File: src/rtl/stopwatch_up_pkg.sv
// rtl/stopwatch_up_pkg.sv - shared types and segment constants for the count-up stopwatch
package stopwatch_up_pkg;

    typedef enum logic [1:0] {
        ST_IDLE = 2'd0,
        ST_RUN  = 2'd1,
        ST_HOLD = 2'd2,
        ST_DONE = 2'd3
    } state_e;

    typedef logic [3:0] bcd_t;

    // Active-low {a..g}
    localparam logic [6:0] SEG_0     = 7'b0000001;
    localparam logic [6:0] SEG_1     = 7'b1001111;
    localparam logic [6:0] SEG_2     = 7'b0010010;
    localparam logic [6:0] SEG_3     = 7'b0000110;
    localparam logic [6:0] SEG_4     = 7'b1001100;
    localparam logic [6:0] SEG_5     = 7'b0100100;
    localparam logic [6:0] SEG_6     = 7'b0100000;
    localparam logic [6:0] SEG_7     = 7'b0001101;
    localparam logic [6:0] SEG_8     = 7'b0000000;
    localparam logic [6:0] SEG_9     = 7'b0000100;
    localparam logic [6:0] SEG_BLANK = 7'b1111111;

endpackage

File: src/rtl/stopwatch_up_bcd_to_seg7.sv
// rtl/stopwatch_up_bcd_to_seg7.sv - combinational BCD digit to active-low seven-segment decoder
module bcd_to_seg7
    import stopwatch_up_pkg::*;
(
    input  bcd_t       bcd_i,
    output logic [6:0] seg_o
);

    always_comb begin
        seg_o = SEG_BLANK;
        case (bcd_i)
            4'd0:    seg_o = SEG_0;
            4'd1:    seg_o = SEG_1;
            4'd2:    seg_o = SEG_2;
            4'd3:    seg_o = SEG_3;
            4'd4:    seg_o = SEG_4;
            4'd5:    seg_o = SEG_5;
            4'd6:    seg_o = SEG_6;
            4'd7:    seg_o = SEG_7;
            4'd8:    seg_o = SEG_8;
            4'd9:    seg_o = SEG_9;
            default: seg_o = SEG_BLANK;
        endcase
    end

endmodule

File: src/rtl/stopwatch_up.sv
// rtl/stopwatch_up.sv - 00-99 s BCD count-up stopwatch with start/stop, lap freeze, clear and stop target
module stopwatch_up
    import stopwatch_up_pkg::*;
#(
    parameter int TICKS_PER_SEC = 50000000
) (
    input  logic       clock,
    input  logic       reset,
    input  logic       start_n,
    input  logic       lap_n,
    input  logic [3:0] target_tens,
    input  logic [3:0] target_ones,
    output logic [6:0] seg_ones,
    output logic [6:0] seg_tens,
    output logic       running,
    output logic       lap_active,
    output logic       done
);

    localparam int PRE_W = (TICKS_PER_SEC > 1) ? $clog2(TICKS_PER_SEC) : 1;
    localparam logic [PRE_W-1:0] PRE_MAX = PRE_W'(TICKS_PER_SEC - 1);

    logic start_s1_q, start_s2_q, start_prev_q, start_press_q;
    logic lap_s1_q, lap_s2_q, lap_prev_q, lap_press_q;

    state_e           state_q, state_d;
    bcd_t             ones_q, ones_d, tens_q, tens_d;
    bcd_t             lap_ones_q, lap_ones_d, lap_tens_q, lap_tens_d;
    logic             lap_q, lap_d;
    logic [PRE_W-1:0] pre_q, pre_d;
    logic             running_q, done_q;

    bcd_t inc_ones, inc_tens;
    logic tick, target_valid, hit;

    // Press events are registered so each press yields exactly one clean cycle.
    always_ff @(posedge clock) begin
        if (!reset) begin
            start_s1_q    <= 1'b1;
            start_s2_q    <= 1'b1;
            start_prev_q  <= 1'b1;
            start_press_q <= 1'b0;
            lap_s1_q      <= 1'b1;
            lap_s2_q      <= 1'b1;
            lap_prev_q    <= 1'b1;
            lap_press_q   <= 1'b0;
        end else begin
            start_s1_q    <= start_n;
            start_s2_q    <= start_s1_q;
            start_prev_q  <= start_s2_q;
            start_press_q <= start_prev_q & ~start_s2_q;
            lap_s1_q      <= lap_n;
            lap_s2_q      <= lap_s1_q;
            lap_prev_q    <= lap_s2_q;
            lap_press_q   <= lap_prev_q & ~lap_s2_q;
        end
    end

    assign tick = (state_q == ST_RUN) && (pre_q == PRE_MAX);

    always_comb begin
        inc_ones = ones_q + 4'd1;
        inc_tens = tens_q;
        if (ones_q == 4'd9) begin
            inc_ones = 4'd0;
            inc_tens = (tens_q == 4'd9) ? 4'd0 : tens_q + 4'd1;
        end
    end

    assign target_valid = (target_tens <= 4'd9) && (target_ones <= 4'd9) &&
                          !((target_tens == 4'd0) && (target_ones == 4'd0));
    assign hit = tick && target_valid && (inc_tens == target_tens) && (inc_ones == target_ones);

    always_comb begin
        state_d    = state_q;
        ones_d     = ones_q;
        tens_d     = tens_q;
        lap_ones_d = lap_ones_q;
        lap_tens_d = lap_tens_q;
        lap_d      = lap_q;
        pre_d      = pre_q;
        case (state_q)
            ST_IDLE: begin
                if (start_press_q) state_d = ST_RUN;
            end
            ST_RUN: begin
                pre_d = tick ? '0 : pre_q + PRE_W'(1);
                if (tick) begin
                    ones_d = inc_ones;
                    tens_d = inc_tens;
                end
                // Reaching the target outranks a simultaneous stop press.
                if (hit) state_d = ST_DONE;
                else if (start_press_q) state_d = ST_HOLD;
                if (lap_press_q) begin
                    lap_d = ~lap_q;
                    if (!lap_q) begin
                        lap_ones_d = ones_q;
                        lap_tens_d = tens_q;
                    end
                end
            end
            ST_HOLD: begin
                if (start_press_q) begin
                    state_d = ST_RUN;
                end else if (lap_press_q) begin
                    state_d = ST_IDLE;
                    ones_d  = 4'd0;
                    tens_d  = 4'd0;
                    lap_d   = 1'b0;
                end
            end
            ST_DONE: begin
                if (start_press_q) begin
                    state_d = ST_IDLE;
                    ones_d  = 4'd0;
                    tens_d  = 4'd0;
                    lap_d   = 1'b0;
                end
            end
            default: state_d = ST_IDLE;
        endcase
        if (state_d == ST_IDLE) pre_d = '0;
    end

    always_ff @(posedge clock) begin
        if (!reset) begin
            state_q    <= ST_IDLE;
            ones_q     <= 4'd0;
            tens_q     <= 4'd0;
            lap_ones_q <= 4'd0;
            lap_tens_q <= 4'd0;
            lap_q      <= 1'b0;
            pre_q      <= '0;
            running_q  <= 1'b0;
            done_q     <= 1'b0;
        end else begin
            state_q    <= state_d;
            ones_q     <= ones_d;
            tens_q     <= tens_d;
            lap_ones_q <= lap_ones_d;
            lap_tens_q <= lap_tens_d;
            lap_q      <= lap_d;
            pre_q      <= pre_d;
            running_q  <= (state_d == ST_RUN);
            done_q     <= (state_d == ST_DONE);
        end
    end

    assign running    = running_q;
    assign done       = done_q;
    assign lap_active = lap_q;

    bcd_to_seg7 u_seg_ones (
        .bcd_i (lap_q ? lap_ones_q : ones_q),
        .seg_o (seg_ones)
    );

    bcd_to_seg7 u_seg_tens (
        .bcd_i (lap_q ? lap_tens_q : tens_q),
        .seg_o (seg_tens)
    );

endmodule

File: config.mk
export PLATFORM = ihp-sg13g2
export DESIGN_NAME = stopwatch_up
export DESIGN_NICKNAME = d
export VERILOG_FILES = /design/src/rtl/stopwatch_up_pkg.sv /design/src/rtl/stopwatch_up_bcd_to_seg7.sv /design/src/rtl/stopwatch_up.sv
export SDC_FILE = /design/constraint.sdc
export NUM_CORES = 1
export LEC_CHECK = 0
export ABC_CLOCK_PERIOD_IN_PS = 1380
export BUFFER_PORTS_ARGS = -buffer_cell sg13g2_buf_4
export CELL_PAD_IN_SITES_DETAIL_PLACEMENT = 0
export CELL_PAD_IN_SITES_GLOBAL_PLACEMENT = 1
export CORE_MARGIN = 30
export CORE_UTILIZATION = 43
export DETAILED_ROUTE_END_ITERATION = 7
export PLACE_DENSITY_LB_ADDON = 0.1
export SLEW_MARGIN = 15
export SYNTH_ARGS = -nofsm -noshare
export SYNTH_HDL_FRONTEND = slang
export SYNTH_SLANG_ARGS = --single-unit
File: constraint.sdc
create_clock -name clock -period 1.38 [get_ports clock]
set_clock_uncertainty 0.15 [all_clocks]
set_input_delay 0.069 -clock clock [delete_from_list [all_inputs] [get_ports clock]]
set_output_delay 0.069 -clock clock [all_outputs]
set_load 0.02 [all_outputs]
==> results.md, run 1 <==
* Min Hold Slack at 109 ps
* Tap Cells at 0
* Outcome: finished with violations
* Reg area at about 2700 um2
* IO Port Bufs at 28
* Crit. End Element: flip-flop
* Metal3 WL post-DR at 4.79 mm
* Period utilization at 115%
* Die Area at 32900 um2
* CP Max Fanout at 7
* Final hold violation count at 0
* First-pass GRT wire length at between 20 and 25 mm
* Avg Inst Size Synth at 14.5 um2
* Commonest non-fill, non-tap cell in the layout: buf_1
* Least-Margin Pin Slew at 210 ps
* Metal4 wire length at 306 um
* Vias in the first global route at 3517
* Leak pwr at 408 nW
* H-tree lvl count at 3
* Fmax achieved at 631 MHz
* Row count at 32
* Multi-input logic area at 3390 um2
* Most frequent cells in the layout: 109 x buf_1, 55 x tiehi, 45 x dfrbpq_1
* Wire length on Metal2 at 7.85 mm
* PwrDens at 322 nW/um2
* Crit path DAT at around 1600 ps
* Area delta synth->final at 39.3%
* Yosys warning count at 1
* Post-Route WL at between 10 and 15 mm
* Post-route ant nets at 0
* Layout Nets at between 600 and 700
* TritonCTS clock tree: built
* CTS sink cnt at 55
* DRT iter0 DRCs at 152
* Worst-path clk slew at approximately 50 ps
* Failing checks: setup timing
* RSZ-0062 raised after global routing: true
* First-pass DRT Iterations at 4
* Max-fanout violation count at 0
* Average wire per standard cell at 19.7 um
* Predominant post-synthesis flop cell: dfrbpq_1
* Via/cell ratio at approximately 5.4
* GPL Wtd Cong at between 0.4 and 0.5
* Slew HR at between 90% and 100%
* Slew Viols, Final at 0
* Post-synthesis sequential area ratio at 42.5%
* Tot GR Track Use at 5.25%
* Crit path time final at 1580 ps
* Critical Setup Path Class: reg -> reg
* CP startpoint kind: flip-flop
* Post-DP HPWL at a little under 10 mm
* Max-Cap Viols at 0
* Filler cells at about 830
* Worst vdd ir at 0.00663 V
* Die X at 181 um
* Clk Latency, worst-skew pair at around 240 ps
* N_diodes at 0
* Starting Density at 43.4%
* Root Driver: buf_4
* Pin count of the biggest net entering global routing at 9
* Post-synthesis cell count at ~440
* Bufs on Longest Clock Path at 2
* I/O pins at 29
* Die boundary height at 181 um
* Worst Hold Class: reg -> reg
* Critical path data required time at 1350 ps
* Share of cells above drive strength 1 at between 20% and 30%
* Dpl ws at -194 ps
* Yosys cell types at 34
* Drt drc at 0
* PnR worst setup slack at -204 ps
* Initial antenna violation count at 0
* Via Count at 3577
* GRT Residual Overflow at 0
* Mapped Area at 6340 um2
* Final setup vio count at 38
* Core Area at roughly 15000 um2
* Yosys reg bits at 55
* CTS buffer count at 9
## repair_timing
action	CTS	global route
hold buffers	5	0
endpoints found under the hold margin	10	0
pin swaps	37	24
setup endpoints to repair	44	54
cloned	0	0
setup buffers	27	22
resized for setup	69	34
## cell usage after synthesis, types with 14 or more instances
cell	count	area [um2]
dfrbpq_1	55	2690
nor2_1	51	370
a21oi_1	44	399
o21ai_1	40	363
nand2_1	26	189
buf_1	25	181
inv_1	20	109
nand3_1	17	154
nand2b_1	16	145
nor3_1	15	136
nand4_1	14	152
## final timing paths
check / from / to / slack (ps) / cells after the start
max: pre_q[1] / tens_q[1] / -200 / 10
min: start_prev_q / start_press_q / 110 / 2
max reg2reg: pre_q[1] / tens_q[1] / -200 / 10
min reg2reg: start_prev_q / start_press_q / 110 / 2
## layout make-up
| cell class | count | area share [%] |
|---|---|---|
| clock buffer | 9 | 1.48 |
| clock inverter | 1 | 0.0616 |
| inverter | 20 | 1.33 |
| multi-input combinational | 326 | 38.4 |
| sequential | 55 | 30.7 |
| tie | 55 | 4.52 |
| timing repair buffer | 191 | 23.5 |
## state kept, by name, indices dropped and copies added, names as in the netlist
signal	cells
pre_q	26
lap_ones_q	4
lap_tens_q	4
ones_q	4
tens_q	4
state_q	2
done	1
lap_active	1
lap_press_q	1
lap_prev_q	1
lap_s1_q	1
lap_s2_q	1
running	1
start_press_q	1
start_prev_q	1
start_s1_q	1
start_s2_q	1
## critical path, cell delays in order (launching register included)
cell      delay, ps
dfrbpq_1        190
nand4_1         180
nor4_2          150
buf_1           100
nand4_1         110
buf_2           110
buf_1            80
buf_8            80
buf_8            80
or4_1           180
a21oi_2          60
## routing by layer
layer	global-route usage, %	vias to the layer above	part of all wire, %
Metal1	-	1945	-
Metal2	14.7	1563	61
Metal3	7.13	69	37
Metal4	0	0	2.4
Metal5	0	-	0
## stage by stage
stage          area (um2)  setup TNS (ps)  util (%)  cells  total power [mW]
2_1_floorplan        6780            -254         -    492              2.24
3_3_place_gp         7720           -2140      52.8    597              2.27
3_5_place_dp         7720           -2950      52.8    597              2.28
4_1_cts              8470           -3030      57.9    638              2.86
5_1_grt              8830           -7870      60.4    657              2.93
6_report             8830           -3660      60.4    657              2.84
## where the power goes
group | switching, mW | total [mW] | internal [mW]
sequential | 0.00216 | 2.14 | 2.14
clock | 0.343 | 0.587 | 0.243
combinational | 0.0653 | 0.114 | 0.0487
total | 0.411 | 2.84 | 2.43
## kinds of logic (layout without fill, tap and decap cells)
| kind of cell | after synthesis | in the layout | synth area share [%] |
|---|---|---|---|
| AND/OR/NAND/NOR | 199 | 199 | 28.9 |
| other | 1 | 55 | 0.114 |
| XOR/XNOR | 19 | 19 | 4.35 |
| AO/OA/AOI/OAI | 102 | 102 | 15.4 |
| flip-flops | 55 | 55 | 42.5 |
| multiplexers | 6 | 6 | 1.72 |
| buffers and inverters | 56 | 221 | 6.95 |
Power figures use the tool's default switching activity.
==> run 2, diff against run 1 <==
REMOVE_ABC_BUFFERS = 1   (was default)
==> run 2 against run 1 <==
The run still ends with setup timing unresolved. Die area did not move. Routed wire length rose by 9.6%. First-iteration DRC count rose by 15%. Worst hold slack improved by 7.0 ps. Final area rose by 3.7%. Largest power group unchanged.
==> results.md, run 2 (same netlist as run 1, synthesis figures left out) <==
* Core Area at 14600 um2 (unchanged)
* Min Hold Slack at 116 ps (was 109 ps)
* Final hold violation count at 0 (unchanged)
* Clk Latency, worst-skew pair at 240 ps (about the same)
* Max-fanout violation count at 0 (unchanged)
* Die X at 181 um (unchanged)
* Dpl cells at 603 (was 597)
* CTS sink cnt at 55 (unchanged)
* CP startpoint kind: flip-flop (unchanged)
* Reg2Reg Launch Point: ones_q[1] (was pre_q[1])
* IO Port Bufs at 28 (unchanged)
* Worst Hold Class: reg -> reg (unchanged)
* Tot GR Track Use at 5.57% (was 5.25%)
* Outcome: finished with violations (unchanged)
* Share of cells above drive strength 1 at 22.9% (was 21.8%)
* Multi-input logic area at 3450 um2 (was 3390 um2)
* Layout Nets at 700 (was 670)
* TritonCTS clock tree: built (unchanged)
* Initial antenna violation count at 0 (unchanged)
* Wire length on Metal2 at 8.33 mm (was 7.85 mm)
* Row count at 32 (unchanged)
* Failing checks: setup timing (unchanged)
* Via/cell ratio at 5.33 (was 5.44)
* Final setup TNS at -2470 ps (was -3660 ps)
* GPL Wtd Cong at 0.497 (was 0.496)
* Area delta synth->final at 44.4% (was 39.3%)
* Worst setup path end: running (was tens_q[1])
* Average wire per standard cell at 20.6 um (was 19.7 um)
* Filler cells at 818 (was 832)
* Via Count at 3661 (was 3577)
* Final cell count without fillers at 687 (was 657)
* Leak pwr at 392 nW (was 408 nW)
* Vias in the first global route at 3651 (was 3517)
* Worst vdd ir at 0.00556 V (was 0.00663 V)
* Reg area at 2710 um2 (about the same)
* Post-DP HPWL at 9.98 mm (was 9.74 mm)
* Crit path DAT at 1490 ps (was 1550 ps)
* Starting Density at 43.4% (unchanged)
* Most frequent cells in the layout: 131 x buf_1, 55 x tiehi, 47 x dfrbpq_1 (was 109 x buf_1, 55 x tiehi, 45 x dfrbpq_1)
* I/O pins at 29 (unchanged)
* Max-Cap Viols at 0 (unchanged)
* GRT Residual Overflow at 0 (unchanged)
* Slew Viols, Final at 0 (unchanged)
* Max reg flops at 26 (unchanged)
* R2r setup slk at -130 ps (was -200 ps)
* Root Driver: buf_4 (unchanged)
* Least-Margin Pin Slew at 207 ps (was 210 ps)
* Metal4 wire length at 255 um (was 306 um)
* N_diodes at 0 (unchanged)
* Crit. End Element: flip-flop (unchanged)
* Tap Cells at 0 (unchanged)
* Post-Route WL at 14.2 mm (was 12.9 mm)
* Commonest non-fill, non-tap cell in the layout: buf_1 (unchanged)
* Crit path time final at 1510 ps (was 1580 ps)
* Drt drc at 0 (unchanged)
* Post-route ant nets at 0 (unchanged)
* H-tree lvl count at 3 (unchanged)
* Reg2Reg Depth at 10 (unchanged)
* Final Util at 62.6% (was 60.4%)
* Highest routed metal layer: Metal4 (unchanged)
* Final setup vio count at 40 (was 38)
* Pin count of the biggest net entering global routing at 9 (unchanged)
* Bufs on Longest Clock Path at 2 (unchanged)
* Critical Setup Path Class: reg -> reg (unchanged)
* PnR worst setup slack at -135 ps (was -204 ps)
* Die boundary height at 181 um (unchanged)
* CTS buffer count at 9 (unchanged)
* Period utilization at 110% (was 115%)
* First-pass GRT wire length at 22.1 mm (was 20.8 mm)
* FF-to-FF End: running (was tens_q[1])
* Critical path launch point: ones_q[1] (was pre_q[1])
* First-pass DRT Iterations at 4 (unchanged)
* Biggest register: pre_q (unchanged)
* DRT iter0 DRCs at 175 (was 152)
* Worst-path clk slew at 50 ps (about the same)
* Critical path data required time at 1350 ps (about the same)
* Metal3 WL post-DR at 5.60 mm (was 4.79 mm)
* RSZ-0062 raised after global routing: true (unchanged)
* Slew HR at 91.7% (was 91.6%)
* Fmax achieved at 660 MHz (was 631 MHz)
* CP Max Fanout at 5 (was 7)
* Die Area at 32900 um2 (unchanged)
* PwrDens at 312 nW/um2 (was 322 nW/um2)
-- run 2: cell types whose count changed in the layout (fill, tap and decap cells not counted), sizes merged --
cell,previous run,this run
buf,195,222
dlygate4sd3,5,8
-- run 2: final cells by class --
type / count / share of cell area, %
clock buffer: 9 / 1.43
clock inverter: 1 / 0.0594
inverter: 20 / 1.27
multi-input combinational: 326 / 37.7
sequential: 55 / 29.6
tie: 55 / 4.36
timing repair buffer: 221 / 25.6
-- run 2: worst min-delay path by stage --
stage	slack [ps]	startpoint	cells after the start	endpoint
finish	120	lap_prev_q	2	lap_press_q
floorplan	-8	reset	1	lap_s1_q
global placement	80	lap_n	2	lap_s1_q
detailed placement	80	lap_n	2	lap_s1_q
global route	120	lap_prev_q	2	lap_press_q
CTS	120	lap_prev_q	2	lap_press_q
-- run 2: report_power, final --
group	internal [mW]	switching (mW)
registers	2.14	0.00258
logic	0.0581	0.0720
clock network	0.243	0.343
-- run 2: per-layer routing --
metal | vias to the layer above | global-route usage, %
Metal5 | - | 0
Metal4 | 0 | 0
Metal3 | 52 | 8.26
Metal2 | 1604 | 14.8
Metal1 | 2005 | -
-- run 2: stage by stage --
step / worst slack [ps] / power [mW] / area [um2]
after floorplan: -379 / 2.23 / 6400
after global placement: -157 / 2.28 / 7800
after detailed placement: -156 / 2.28 / 7800
after CTS: -90.9 / 2.87 / 8790
after global routing: -237 / 2.94 / 9160
final: -135 / 2.86 / 9160
-- run 2: repair_timing --
action	in CTS	in global routing
endpoints found under the hold margin	5	0
pin swaps	53	36
setup buffers	51	19
resized for setup	75	44
setup endpoints to repair	43	54
hold buffers	8	0
-- run 2: worst max-delay path, cell delays in order, from the launching register on --
cell and delay, ps:
dfrbpq_2 210, nand2b_1 130, buf_2 120, nor2_2 80, buf_2 120, nand3_1 90, nand4_1 90, buf_2 90
nand4_1 120, buf_2 140, and3_1 90
